===== config.mk =====
export PLATFORM = asap7
export DESIGN_NAME = rf_alu_sequencer_flat
export DESIGN_NICKNAME = d
export VERILOG_FILES = /design/src/rtl/rf_alu_sequencer_if.sv /design/src/rtl/rf_alu_sequencer.sv /design/src/flat_wrapper.sv
export SDC_FILE = /design/constraint.sdc
export NUM_CORES = 1
export LEC_CHECK = 0
export ABC_AREA = 1
export BUFFER_PORTS_ARGS = -buffer_cell BUFx2_ASAP7_75t_R
export CAP_MARGIN = 20
export CORE_MARGIN = 2.5
export CORE_UTILIZATION = 60
export CORNER = TC
export DETAILED_ROUTE_END_ITERATION = 7
export GPL_ROUTABILITY_DRIVEN = 0
export PLACE_DENSITY = 0.88
export SYNTH_ARGS = -nofsm -noshare
export SYNTH_HDL_FRONTEND = slang
export SYNTH_SLANG_ARGS = --single-unit

===== constraint.sdc =====
# times in ps, capacitances in fF
create_clock -name CLK -period 631 [get_ports CLK]
set_clock_uncertainty 20 [all_clocks]
set_input_delay 126.2 -clock CLK [delete_from_list [all_inputs] [get_ports CLK]]
set_output_delay 126.2 -clock CLK [all_outputs]
set_load 0.5 [all_outputs]

===== src/rtl/rf_alu_sequencer_if.sv =====
// Instruction handshake, register-file port and status bundle for the sequencer.
interface rf_alu_sequencer_if #(
    parameter int DATA_W = 16,
    parameter int ADDR_W = 3
);
    logic              instr_valid;
    logic              instr_ready;
    logic [2:0]        op;
    logic [ADDR_W-1:0] rd;
    logic [ADDR_W-1:0] rs1;
    logic [ADDR_W-1:0] rs2;
    logic [DATA_W-1:0] imm;
    logic [ADDR_W-1:0] rf_num_r1;
    logic [ADDR_W-1:0] rf_num_r2;
    logic [DATA_W-1:0] rf_dout1;
    logic [DATA_W-1:0] rf_dout2;
    logic              rf_we;
    logic [ADDR_W-1:0] rf_w1;
    logic [DATA_W-1:0] rf_din;
    logic [DATA_W-1:0] result;
    logic              flag_z;
    logic              flag_c;
    logic              done;
    logic              busy;
    logic [15:0]       retired;

    // Sequencer side
    modport master (
        input  instr_valid, op, rd, rs1, rs2, imm, rf_dout1, rf_dout2,
        output instr_ready, rf_num_r1, rf_num_r2, rf_we, rf_w1, rf_din,
        output result, flag_z, flag_c, done, busy, retired
    );

    // Instruction source / register-file side
    modport slave (
        output instr_valid, op, rd, rs1, rs2, imm, rf_dout1, rf_dout2,
        input  instr_ready, rf_num_r1, rf_num_r2, rf_we, rf_w1, rf_din,
        input  result, flag_z, flag_c, done, busy, retired
    );
endinterface


===== src/rtl/rf_alu_sequencer.sv =====
// Sequences one instruction at a time: READ (RF address) -> EXEC (ALU) -> WB (RF write).
module rf_alu_sequencer #(
    parameter int DATA_W = 16,
    parameter int ADDR_W = 3
) (
    input  logic                  CLK,
    input  logic                  RST_N,
    rf_alu_sequencer_if.master    bus
);
    typedef enum logic [1:0] {IDLE, READ, EXEC, WB} state_t;

    state_t            state_q, state_d;
    logic [2:0]        op_q;
    logic [ADDR_W-1:0] rd_q, rs1_q, rs2_q;
    logic [DATA_W-1:0] imm_q;
    logic [DATA_W-1:0] result_q;
    logic              z_q, c_q;
    logic [15:0]       retired_q;

    logic              accept;
    logic              wb_d, busy_d;
    logic [DATA_W-1:0] alu_res;
    logic              alu_c;
    logic [DATA_W:0]   sum;

    // Ready is gated by reset so nothing is accepted while reset is held.
    assign bus.instr_ready = (state_q == IDLE) && RST_N;
    assign accept          = bus.instr_valid && bus.instr_ready;

    // Next-state and per-state control outputs.
    always_comb begin
        state_d = state_q;
        wb_d    = 1'b0;
        busy_d  = 1'b1;
        case (state_q)
            IDLE: begin
                busy_d = 1'b0;
                if (accept) state_d = READ;
            end
            READ: state_d = EXEC;
            EXEC: state_d = WB;
            WB: begin
                wb_d    = 1'b1;
                state_d = IDLE;
            end
            default: state_d = IDLE;
        endcase
    end

    // ALU on the RF read data, which is valid while in EXEC.
    always_comb begin
        alu_res = '0;
        alu_c   = 1'b0;
        sum     = {1'b0, bus.rf_dout1} + {1'b0, bus.rf_dout2};
        case (op_q)
            3'd0: {alu_c, alu_res} = sum;
            3'd1: begin
                alu_res = bus.rf_dout1 - bus.rf_dout2;
                alu_c   = bus.rf_dout1 < bus.rf_dout2;
            end
            3'd2: alu_res = bus.rf_dout1 & bus.rf_dout2;
            3'd3: alu_res = bus.rf_dout1 | bus.rf_dout2;
            3'd4: alu_res = bus.rf_dout1 ^ bus.rf_dout2;
            3'd5: alu_res = bus.rf_dout1 << 1;
            3'd6: alu_res = bus.rf_dout1 >> 1;
            default: alu_res = imm_q;
        endcase
    end

    // State register.
    always_ff @(posedge CLK or negedge RST_N) begin
        if (!RST_N) state_q <= IDLE;
        else        state_q <= state_d;
    end

    // Instruction fields captured on accept; they also drive the RF read addresses.
    always_ff @(posedge CLK or negedge RST_N) begin
        if (!RST_N) begin
            op_q  <= '0;
            rd_q  <= '0;
            rs1_q <= '0;
            rs2_q <= '0;
            imm_q <= '0;
        end else if (accept) begin
            op_q  <= bus.op;
            rd_q  <= bus.rd;
            rs1_q <= bus.rs1;
            rs2_q <= bus.rs2;
            imm_q <= bus.imm;
        end
    end

    // Result and flags registered at the EXEC->WB edge, held until the next EXEC.
    always_ff @(posedge CLK or negedge RST_N) begin
        if (!RST_N) begin
            result_q <= '0;
            z_q      <= 1'b0;
            c_q      <= 1'b0;
        end else if (state_q == EXEC) begin
            result_q <= alu_res;
            z_q      <= (alu_res == '0);
            c_q      <= alu_c;
        end
    end

    // Retired count bumps as WB completes; wraps naturally.
    always_ff @(posedge CLK or negedge RST_N) begin
        if (!RST_N)            retired_q <= '0;
        else if (state_q == WB) retired_q <= retired_q + 16'd1;
    end

    assign bus.rf_num_r1 = rs1_q;
    assign bus.rf_num_r2 = rs2_q;
    assign bus.rf_we     = wb_d;
    assign bus.done      = wb_d;
    assign bus.rf_w1     = rd_q;
    assign bus.rf_din    = result_q;
    assign bus.result    = result_q;
    assign bus.flag_z    = z_q;
    assign bus.flag_c    = c_q;
    assign bus.busy      = busy_d;
    assign bus.retired   = retired_q;
endmodule


===== src/flat_wrapper.sv =====
// flat-port wrapper written by rule: the top's interface ports become plain ports
module rf_alu_sequencer_flat 
#(
    parameter int DATA_W = 16,
    parameter int ADDR_W = 3
)
  (CLK, RST_N, bus_instr_valid, bus_op, bus_rd, bus_rs1, bus_rs2, bus_imm, bus_rf_dout1, bus_rf_dout2, bus_instr_ready, bus_rf_num_r1, bus_rf_num_r2, bus_rf_we, bus_rf_w1, bus_rf_din, bus_result, bus_flag_z, bus_flag_c, bus_done, bus_busy, bus_retired);
  rf_alu_sequencer_if #(.DATA_W(DATA_W), .ADDR_W(ADDR_W)) bus_i ();
  input  logic CLK;
  input  logic RST_N;
  input wire logic [$bits(bus_i.instr_valid)-1:0] bus_instr_valid;
  input wire logic [$bits(bus_i.op)-1:0] bus_op;
  input wire logic [$bits(bus_i.rd)-1:0] bus_rd;
  input wire logic [$bits(bus_i.rs1)-1:0] bus_rs1;
  input wire logic [$bits(bus_i.rs2)-1:0] bus_rs2;
  input wire logic [$bits(bus_i.imm)-1:0] bus_imm;
  input wire logic [$bits(bus_i.rf_dout1)-1:0] bus_rf_dout1;
  input wire logic [$bits(bus_i.rf_dout2)-1:0] bus_rf_dout2;
  output wire logic [$bits(bus_i.instr_ready)-1:0] bus_instr_ready;
  output wire logic [$bits(bus_i.rf_num_r1)-1:0] bus_rf_num_r1;
  output wire logic [$bits(bus_i.rf_num_r2)-1:0] bus_rf_num_r2;
  output wire logic [$bits(bus_i.rf_we)-1:0] bus_rf_we;
  output wire logic [$bits(bus_i.rf_w1)-1:0] bus_rf_w1;
  output wire logic [$bits(bus_i.rf_din)-1:0] bus_rf_din;
  output wire logic [$bits(bus_i.result)-1:0] bus_result;
  output wire logic [$bits(bus_i.flag_z)-1:0] bus_flag_z;
  output wire logic [$bits(bus_i.flag_c)-1:0] bus_flag_c;
  output wire logic [$bits(bus_i.done)-1:0] bus_done;
  output wire logic [$bits(bus_i.busy)-1:0] bus_busy;
  output wire logic [$bits(bus_i.retired)-1:0] bus_retired;
  assign bus_i.instr_valid = bus_instr_valid;
  assign bus_i.op = bus_op;
  assign bus_i.rd = bus_rd;
  assign bus_i.rs1 = bus_rs1;
  assign bus_i.rs2 = bus_rs2;
  assign bus_i.imm = bus_imm;
  assign bus_i.rf_dout1 = bus_rf_dout1;
  assign bus_i.rf_dout2 = bus_rf_dout2;
  assign bus_instr_ready = bus_i.instr_ready;
  assign bus_rf_num_r1 = bus_i.rf_num_r1;
  assign bus_rf_num_r2 = bus_i.rf_num_r2;
  assign bus_rf_we = bus_i.rf_we;
  assign bus_rf_w1 = bus_i.rf_w1;
  assign bus_rf_din = bus_i.rf_din;
  assign bus_result = bus_i.result;
  assign bus_flag_z = bus_i.flag_z;
  assign bus_flag_c = bus_i.flag_c;
  assign bus_done = bus_i.done;
  assign bus_busy = bus_i.busy;
  assign bus_retired = bus_i.retired;
  rf_alu_sequencer #(.DATA_W(DATA_W), .ADDR_W(ADDR_W)) u_core (.CLK(CLK), .RST_N(RST_N), .bus(bus_i));
endmodule

==> results of run 1 <==
[critical path, stage by stage, from the launching register on]
cell and delay, ps:
DFFASRHQNx1 128, NOR2x1 67, NAND2x1 46, INVx2 39, AOI22x1 25, OA21x2 26, AND3x1 27, OAI21x1 15
NOR2x1 17, NAND2x1 12, NOR2x1 13, NAND2x1 11, OAI21x1 12
[worst paths after layout]
check,start,end,cells past startpoint
max in group asynchronous,RST_N,u_core.state_q[1]$_DFFE_PN0P_,2
worst min-delay path,u_core.bus.result[2]$_DFFE_PN0P_,u_core.bus.result[2]$_DFFE_PN0P_,1
worst max-delay path,u_core.op_q[1]$_DFFE_PN0P_,u_core.bus.flag_z$_DFFE_PN0P_,12
worst min register to register,u_core.bus.result[2]$_DFFE_PN0P_,u_core.bus.result[2]$_DFFE_PN0P_,1
min in group asynchronous,RST_N,u_core.bus.result[14]$_DFFE_PN0P_,1
worst max register to register,u_core.op_q[1]$_DFFE_PN0P_,u_core.bus.flag_z$_DFFE_PN0P_,12
[cell type report]
class                           instances  area share (%)
Clock buffer                           11            1.23
Clock inverter                          5           0.441
Inverter                              138            5.96
Multi-Input combinational cell        550            55.3
Sequential cell                        64            22.9
Tap cell                               90            2.48
Tie cell                               64            2.65
Timing Repair Buffer                  129            8.95
[flip-flops by register name, indices dropped and copies added, names as in the netlist]
| name | count |
|---|---|
| u_core.bus.flag_z | 1 |
| u_core.imm_q | 16 |
| u_core.bus.rf_num_r1 | 3 |
| u_core.state_q | 2 |
| u_core.bus.retired | 16 |
| u_core.bus.flag_c | 1 |
| u_core.bus.rf_num_r2 | 3 |
| u_core.bus.result | 16 |
| u_core.op_q | 3 |
| u_core.bus.rf_w1 | 3 |
[routing by layer]
metal | track usage (%) | routed length [um]
M2 | 16.6 | 642
M3 | 15.6 | 920
M4 | 5.77 | 385
M5 | 3.59 | 142
M6 | 0 | 0
M7 | 0 | 0
[per-stage QoR]
step	hold WS (ps)	setup WS, ps	instances	instance area (um2)	total power [W]
after global routing	38.7	136	1051	106	0.000831
after detailed placement	37.7	140	1035	104	0.000709
final	37.1	149	1051	106	0.000794
after floorplan	34.8	178	860	95.5	0.000621
after CTS	36.9	154	1051	106	0.000799
after global placement	37.0	148	1035	104	0.000702
[cell families (layout without fill, tap and decap cells)]
logic type	count (synthesis)	count (layout)
compound gates	204	204
xor+xnor	39	39
fa+ha+maj	3	3
buf+inv	182	283
flops	64	64
other cells	1	64
simple gates	304	304
[layout by cell type (no fill, tap or decap), types with 2 or more instances in the layout]
cell type	instances
OA22x2	5
AND5x1	4
BUFx3	4
INVx2	15
NAND2x2	10
AO21x1	75
NAND2x1	77
INVx4	3
NOR2x1	99
AOI21x1	43
DFFASRHQNx1	64
XOR2x2	29
NOR2x2	9
TIEHIx1	64
OAI22x1	3
FAx1	2
BUFx2	125
BUFx4	9
AOI22x1	12
AOI221x1	2
AND2x2	34
INVx1	122
OA21x2	13
NAND3x1	16
OR2x2	3
AND3x1	32
OR3x1	12
NOR3x1	7
XNOR2x2	8
OAI21x1	50
[cell usage after synthesis, types with 2 or more instances]
library cell / instances / share of area [%]
AND5x1: 4 / 0.50
INVx1: 122 / 5.8
INVx2: 15 / 0.94
OR3x1: 12 / 1.1
AND2x2: 34 / 3.2
AND3x1: 32 / 3.0
BUFx6f: 3 / 0.47
OA22x2: 5 / 0.79
AOI221x1: 2 / 0.44
OAI22x1: 3 / 0.47
XOR2x2: 29 / 5.0
BUFx2: 29 / 2.3
XNOR2x2: 8 / 1.4
BUFx3: 12 / 1.1
OA21x2: 13 / 1.4
NAND2x2: 10 / 1.6
OAI21x1: 50 / 6.3
NOR3x1: 7 / 1.2
NAND3x1: 16 / 2.8
AOI22x1: 12 / 1.9
NOR2x2: 9 / 1.4
FAx1: 2 / 0.44
OR2x2: 3 / 0.28
DFFASRHQNx1: 64 / 26
AO21x1: 75 / 7.1
AOI21x1: 43 / 5.4
NAND2x1: 77 / 7.3
NOR2x1: 99 / 9.3
[where the power goes]
group	switching (W)	internal, W	total, W
Clock	0.0000492	0.0000417	0.0000909
Combinational	0.000276	0.000209	0.000485
Sequential	0.0000403	0.000178	0.000218
==> impl_results.md, run 1 <==
* Status: complete, no violations
* Final period util at 76.4%
* Clock Tree Buf Depth at 2
* CP arrival at 509 ps
* Synth unique cells at 35
* FFs w/ async S/R, synth at 100%
* Crit. End Element: flip-flop
* Area of the multi-input gates at 58.5 um2
* Die area at 304 um2
* Cells after Synth at 797
* Clock H-tree levels at 3
* CTS sink cnt at 64
* Worst vdd ir at 2.72 mV
* Die W at 17.4 um
* Detailed placement HPWL at 1.78 mm
* CP required at 658 ps
* Worst-Margin Slew at 163 ps
* Flops & latches, synth at 64
* Area delta synth->final at 14.0%
* Initial DRC count at 156
* Ratio of cells with drive above 1 in the final layout at 28.4%
* DR WL/cell at 1.99 um
* Max Slew Vio Count at 0
* CTS Hold Bufs at 0
* RSZ-0062 raised after global routing: no
* Cts repair resizes at 0
* First-pass DRT Iterations at 4
* Initial core utilization at 61.7%
* ANT nets after route at 0
* Synth Flop Type: DFFASRHQNx1
* Post-synthesis adder-cell area fraction at 0.582%
* Fin util at 70.4%
* TritonCTS buffer count at 9
* Final setup fails at 0
* PwrDens at 7510 mW/mm2
* Final Hold Fails at 0
* Leak at 74.0 nW
* Crit Path Max Fanout at 17
* TritonCTS clock tree: built
* TNS Setup at 0 ps
* I/O Buffers at 125
* FF+latch area at 24.3 um2
* Max_cap viols at 0
* Core area at 150 um2
* Worst-Skew Late Latency at 65 ps
* Vias in the first global route at 6567
* Crit Path Class: reg2reg
* Post-Route WL at 2.09 mm
* N_diodes at 0
* Fmax at 2080 MHz
* DRC viols at 0
* Final-layout fill cell count at 861
* Die H at 17.4 um
* Clk root buf: BUFx4
* Main combinational cell family by area after synthesis: simple AND/OR/NAND/NOR gates
* Vias at 7004
* XOR/XNOR Fraction of Synth Area at 6.78%
* CP startpoint kind: flip-flop
* Global route overflow at 0
* Sequential fraction of the synthesis area at 26.2%
* Compound-Gate Fraction of Synth Area at 23.9%
* R2R Setup Slk at 149 ps
* Postcts setup bufs at 0
* Largest net degree at the start of global routing at 50
* Simple-Gate Fraction of Synth Area at 31.8%
* Slew headroom at 49.0%
* Worst hold path class: reg2reg
* Final min period at 482 ps
* Total track usage at 8.43%
* Number of top-level pins at 126
* Row count at 45
* Post-synthesis instance area at 92.7 um2
* CTS clk-pin slew, worst paths at 23 ps
* Global-route wire length before repair at 3.28 mm
* Nets at 1021
* YS warnings at 1
* DR vias/cell at 6.66
* Mean post-synth cell area at 0.116 um2
Note: power is estimated with default switching activity, not from simulation.
==> run 2: changes to the inputs <==
--- a/config.mk
+++ b/config.mk
@@ -9,11 +9,11 @@
 export BUFFER_PORTS_ARGS = -buffer_cell BUFx2_ASAP7_75t_R
 export CAP_MARGIN = 20
 export CORE_MARGIN = 2.5
-export CORE_UTILIZATION = 60
+export CORE_UTILIZATION = 53
 export CORNER = TC
 export DETAILED_ROUTE_END_ITERATION = 7
 export GPL_ROUTABILITY_DRIVEN = 0
-export PLACE_DENSITY = 0.88
+export PLACE_DENSITY = 0.82
 export SYNTH_ARGS = -nofsm -noshare
 export SYNTH_HDL_FRONTEND = slang
 export SYNTH_SLANG_ARGS = --single-unit
==> constraint.sdc (replaced) <==
# times in ps, capacitances in fF
create_clock -name CLK -period 437 [get_ports CLK]
set_clock_uncertainty 20 [all_clocks]
set_input_delay 87.4 -clock CLK [delete_from_list [all_inputs] [get_ports CLK]]
set_output_delay 87.4 -clock CLK [all_outputs]
set_load 0.5 [all_outputs]
==> run 2 against run 1 <==
Compared with the run above:
- non-clock buffer count is 16 higher
- critical path depth is the same
- sequential power increased by 39%
==> impl_results.md, run 2 (synthesis results as in run 1) <==
* Logic gate share of total power at 63.0%
* Total track usage at 7.69%
* Final period util at 96.4%
* DR vias/cell at 6.64
* Crit. End Element: flip-flop
* Status: complete, no violations
* Die area at 332 um2
* Placed insts at 1057
* Final min period at 421 ps
* Worst hold path class: in2reg
* Hold Path Stages at 2
* Fmax at 2370 MHz
* Area delta synth->final at 15.9%
* Crit Path Max Fanout at 8
* FF-to-FF path depth at 12
* FF-to-FF Start: u_core.op_q[0]$_DFFE_PN0P_
* Max_cap viols at 0
* Hold Slack at 20.2 ps
* R2R Setup Slk at 16 ps
* Most frequent cells in the layout: 125 x BUFx2, 122 x INVx1, 99 x NOR2x1, 77 x NAND2x1, 75 x AO21x1
* Clock Tree Buf Depth at 2
* Initial core utilization at 54.3%
* ANT nets after route at 0
* Clk pwr share at 11.1%
* Final setup fails at 0
* Reg power frac at 25.9%
* Core area at 171 um2
* Internal power at 0.000634 W
* Number of top-level pins at 126
* Switching Share at 45.6%
* Vias at 7130
* Largest net degree at the start of global routing at 65
* I/O Buffers at 125
* Global route overflow at 0
* Detailed placement HPWL at 1.81 mm
* Vias in the first global route at 6512
* CTS sink cnt at 64
* Max Slew Vio Count at 0
* TritonCTS clock tree: built
* Worst-Margin Slew at 199 ps
* Commonest non-fill, non-tap cell in the layout: BUFx2
* CTS Hold Bufs at 0
* PwrDens at 10800 mW/mm2
* Hold wc startpoint: bus_imm[3]
* Clock H-tree levels at 3
* RSZ-0062 raised after global routing: no
* TritonCTS buffer count at 9
* Total power at 0.00117 W
* CP arrival at 447 ps
* CP startpoint kind: flip-flop
* Crit Path Class: reg2reg
* Post-Route WL at 2.11 mm
* Postcts setup bufs at 0
* DR WL/cell at 1.96 um
* Global-route wire length before repair at 3.29 mm
* N_diodes at 0
* Clk root buf: BUFx4
* Cts repair resizes at 0
* Die H at 18.2 um
* Non-filler cells, final at 1073
* TNS Setup at 0 ps
* Nets at 1037
* Endpoint, Worst Hold: u_core.imm_q[3]$_DFFE_PN0P_
* CTS clk-pin slew, worst paths at 24 ps
* FF-to-FF End: u_core.bus.flag_z$_DFFE_PN0P_
* DRC viols at 0
* Placed instance area at 106 um2
* Worst vdd ir at 3.06 mV
* Slew headroom at 37.8%
* Initial DRC count at 87
* Ratio of cells with drive above 1 in the final layout at 29.6%
* Leak at 75.9 nW
* P_sw at 0.000532 W
* Die W at 18.2 um
* CP required at 462 ps
* Worst-Skew Late Latency at 64 ps
* First-pass DRT Iterations at 4
* Row count at 48
* Post-route cell area at 107 um2
* Final Hold Fails at 0
[run 2: cell count changes in the layout (fill, tap and decap cells not counted)]
cell	delta
BUFx3	+16
CKINVDCx5p33	+1
INVx4	+1
INVx5	-1
INVx6	-1
[run 2: worst max path at each step]
stage / start / endpoint / slack [ps]
2_1_floorplan: bus_rf_dout1[1] / u_core.bus.flag_z$_DFFE_PN0P_ / 23
3_3_place_gp: bus_rf_dout2[0] / u_core.bus.flag_z$_DFFE_PN0P_ / 12
3_5_place_dp: bus_rf_dout1[6] / u_core.bus.flag_z$_DFFE_PN0P_ / 7
4_1_cts: u_core.op_q[0]$_DFFE_PN0P_ / u_core.bus.flag_z$_DFFE_PN0P_ / 18
5_1_grt: u_core.op_q[1]$_DFFE_PN0P_ / u_core.bus.flag_z$_DFFE_PN0P_ / 1
6_report: u_core.op_q[0]$_DFFE_PN0P_ / u_core.bus.flag_z$_DFFE_PN0P_ / 16
[run 2: cell type report]
class	count	area (um2)
clock buffers	11	1.30
clock inverters	5	0.656
fillers	977	63.3
inverters	138	6.30
multi-input cells	550	58.5
flip-flops and latches	64	24.3
well taps	96	2.80
tie cells	64	2.80
repair buffers	145	10.9
[run 2: power groups by stage]
stage | clock, W | sequential (W) | combinational [W]
after floorplan | 0 | 0.000296 | 0.000600
after global placement | 0 | 0.000307 | 0.000731
after detailed placement | 0 | 0.000308 | 0.000739
after CTS | 0.000131 | 0.000303 | 0.000741
after global routing | 0.000137 | 0.000307 | 0.000779
final | 0.000129 | 0.000302 | 0.000734
[run 2: worst max-delay path, cell delays in order (launching register included)]
cell and delay [ps]:
DFFASRHQNx1 92, INVx2 30, NOR2x1 32, NAND2x2 43, INVx2 35, NAND2x1 18, AND5x1 41, OAI21x1 17
AOI21x1 18, NAND2x1 14, NOR2x1 15, NAND2x1 11, OAI21x1 12
[run 2: layer usage]
layer / GRT usage (%) / wire length, um
M7: 0 / 0
M6: 0 / 0
M5: 2.97 / 126
M4: 3.29 / 293
M3: 14.1 / 908
M2: 17.4 / 779
[run 2: stage by stage]
stage	setup slack [ps]	util, %
floorplan	22.8	-
detailed placement	6.64	61.8
CTS	18.4	62.9
global placement	11.5	61.8
finish	15.8	62.9
global route	1.20	62.9
==> run 3: changes to the inputs <==
--- a/config.mk
+++ b/config.mk
@@ -6,9 +6,10 @@
 export NUM_CORES = 1
 export LEC_CHECK = 0
 export ABC_AREA = 1
+export ABC_CLOCK_PERIOD_IN_PS = 437
 export BUFFER_PORTS_ARGS = -buffer_cell BUFx2_ASAP7_75t_R
 export CAP_MARGIN = 20
-export CORE_MARGIN = 2.5
+export CORE_MARGIN = 1
 export CORE_UTILIZATION = 53
 export CORNER = TC
 export DETAILED_ROUTE_END_ITERATION = 7
==> run 3 against run 2 <==
Compared with the run above:
- routed wire length is 9.5% lower
- register-to-register slack improved by 3 ps
- combinational power grew 0.5%
- non-clock buffer count grew 4
- core utilization increased by 0.10 points
- global-route usage grew 2.9 points
- die area is 30% lower
- via count fell by 1.1%
- power decreased by 0.34%
- critical path type unchanged
==> impl_results.md, run 3 (synthesis results as in run 1) <==
* Clock Tree Buf Depth at 2
* N_diodes at 0
* Fin util at 63.0%
* Setup WS pre-CTS at 9.94 ps
* Total track usage at 10.6%
* Worst-Margin Slew at 191 ps
* CP required at 463 ps
* ANT nets after route at 0
* Initial core utilization at 54.3%
* Vias in the first global route at 6457
* Fmax at 2390 MHz
* Die area at 232 um2
* Number of top-level pins at 126
* Cts repair resizes at 0
* Status: complete, no violations
* Area delta synth->final at 16.1%
* Slew headroom at 40.5%
* First-pass DRT Iterations at 3
* DR WL/cell at 1.77 um
* TritonCTS clock tree: built
* Vias at 7051
* PwrDens at 10800 mW/mm2
* Worst hold path class: in2async
* I/O Buffers at 125
* Crit Path Max Fanout at 9
* Row count at 48
* Core area at 171 um2
* TNS Setup at 0 ps
* Final period util at 95.6%
* CP peak stage delay at 94 ps
* CTS clk-pin slew, worst paths at 25 ps
* Commonest non-fill, non-tap cell in the layout: BUFx2
* DR vias/cell at 6.55
* Final-layout fill cell count at 950
* Final min period at 418 ps
* Crit. End Element: flip-flop
* CP startpoint kind: flip-flop
* Slack of the critical path at 19.0 ps
* Slowest-stage cell, CP: DFFASRHQNx1
* Worst path cell trace: NOR2x1, NAND2x1, INVx2, AOI22x1, OA21x2, AND3x1, OAI21x1, NOR2x1, NAND2x1, NOR2x1, NAND2x1, OAI21x1
* Ratio of cells with drive above 1 in the final layout at 29.9%
* Non-filler cells, final at 1077
* Final Hold Fails at 0
* Leak at 76.6 nW
* FF-to-FF Start: u_core.op_q[1]$_DFFE_PN0P_
* Clk root buf: BUFx4
* Placed insts at 1059
* Post-Route WL at 1.91 mm
* Die H at 15.2 um
* Max Slew Vio Count at 0
* Initial DRC count at 104
* CP arrival at 444 ps
* Clock H-tree levels at 3
* Critical path buffer and inverter count at 1
* Max_cap viols at 0
* Most frequent cells in the layout: 126 x BUFx2, 122 x INVx1, 99 x NOR2x1, 77 x NAND2x1, 75 x AO21x1
* Worst vdd ir at 2.79 mV
* Global route overflow at 0
* CTS sink cnt at 64
* Detailed placement HPWL at 1.60 mm
* Die W at 15.2 um
* TritonCTS buffer count at 9
* Crit Path Class: reg2reg
* Final setup fails at 0
* Worst-Skew Late Latency at 65 ps
* Cell family with most CP delay: simple AND/OR/NAND/NOR gates
* Largest net degree at the start of global routing at 64
* Nets at 1041
* DRC viols at 0
* Global-route wire length before repair at 3.13 mm
* RSZ-0062 raised after global routing: no
* Critical path origin: u_core.op_q[1]$_DFFE_PN0P_
## run 3: timing repair
action                                 4_1_cts  5_1_grt
endpoints found under the hold margin        1        0
setup buffers                                0        1
hold buffers                                 1        0
setup endpoints to repair                    0        1
## run 3: stage by stage
step,hold slack [ps],total power [W],instance area (um2)
after floorplan,34.8,0.000896,95.5
after global placement,37.9,0.00104,106
after detailed placement,37.8,0.00104,106
after CTS,3.77,0.00116,108
after global routing,1.10,0.00122,108
final,4.66,0.00116,108
## run 3: metal layers
| layer | GRT usage (%) | routed length [um] | vias up |
|---|---|---|---|
| M4 | 2.75 | 253 | 79 |
| M7 | 0 | 0 | - |
| M3 | 18.6 | 823 | 474 |
| M1 | - | - | 2810 |
| M6 | 0 | 0 | 0 |
| M5 | 3.84 | 99 | 0 |
| M2 | 26.8 | 731 | 3688 |
## run 3: cell type report
cell class	count	area [um2]	area share (%)
sequential	64	24.3	22.5
clock inverter	6	0.525	0.488
multi-input combinational	550	58.5	54.3
timing repair buffer	149	11.4	10.6
tie	64	2.80	2.60
clock buffer	10	1.09	1.02
inverter	138	6.30	5.85
tap	96	2.80	2.60
## run 3: path summary, 6_finish.rpt
kind / slack (ps) / end / cells after the start
worst max-delay path: 19 / u_core.bus.flag_z$_DFFE_PN0P_ / 12
worst min-delay path: 5 / u_core.bus.retired[4]$_DFFE_PN0P_ / 2
worst max register to register: 19 / u_core.bus.flag_z$_DFFE_PN0P_ / 12
worst min register to register: 36 / u_core.bus.result[2]$_DFFE_PN0P_ / 1
max in group asynchronous: 277 / u_core.bus.flag_c$_DFFE_PN0P_ / 3
min in group CLK: 19 / u_core.imm_q[7]$_DFFE_PN0P_ / 2
## run 3: report_power, final
group	switching, W	leakage, nW	total [W]	internal (W)
registers	0.0000438	10.6	0.000300	0.000256
clock network	0.0000719	1.93	0.000123	0.0000512
logic	0.000415	64.1	0.000738	0.000323
total	0.000531	76.6	0.00116	0.000630
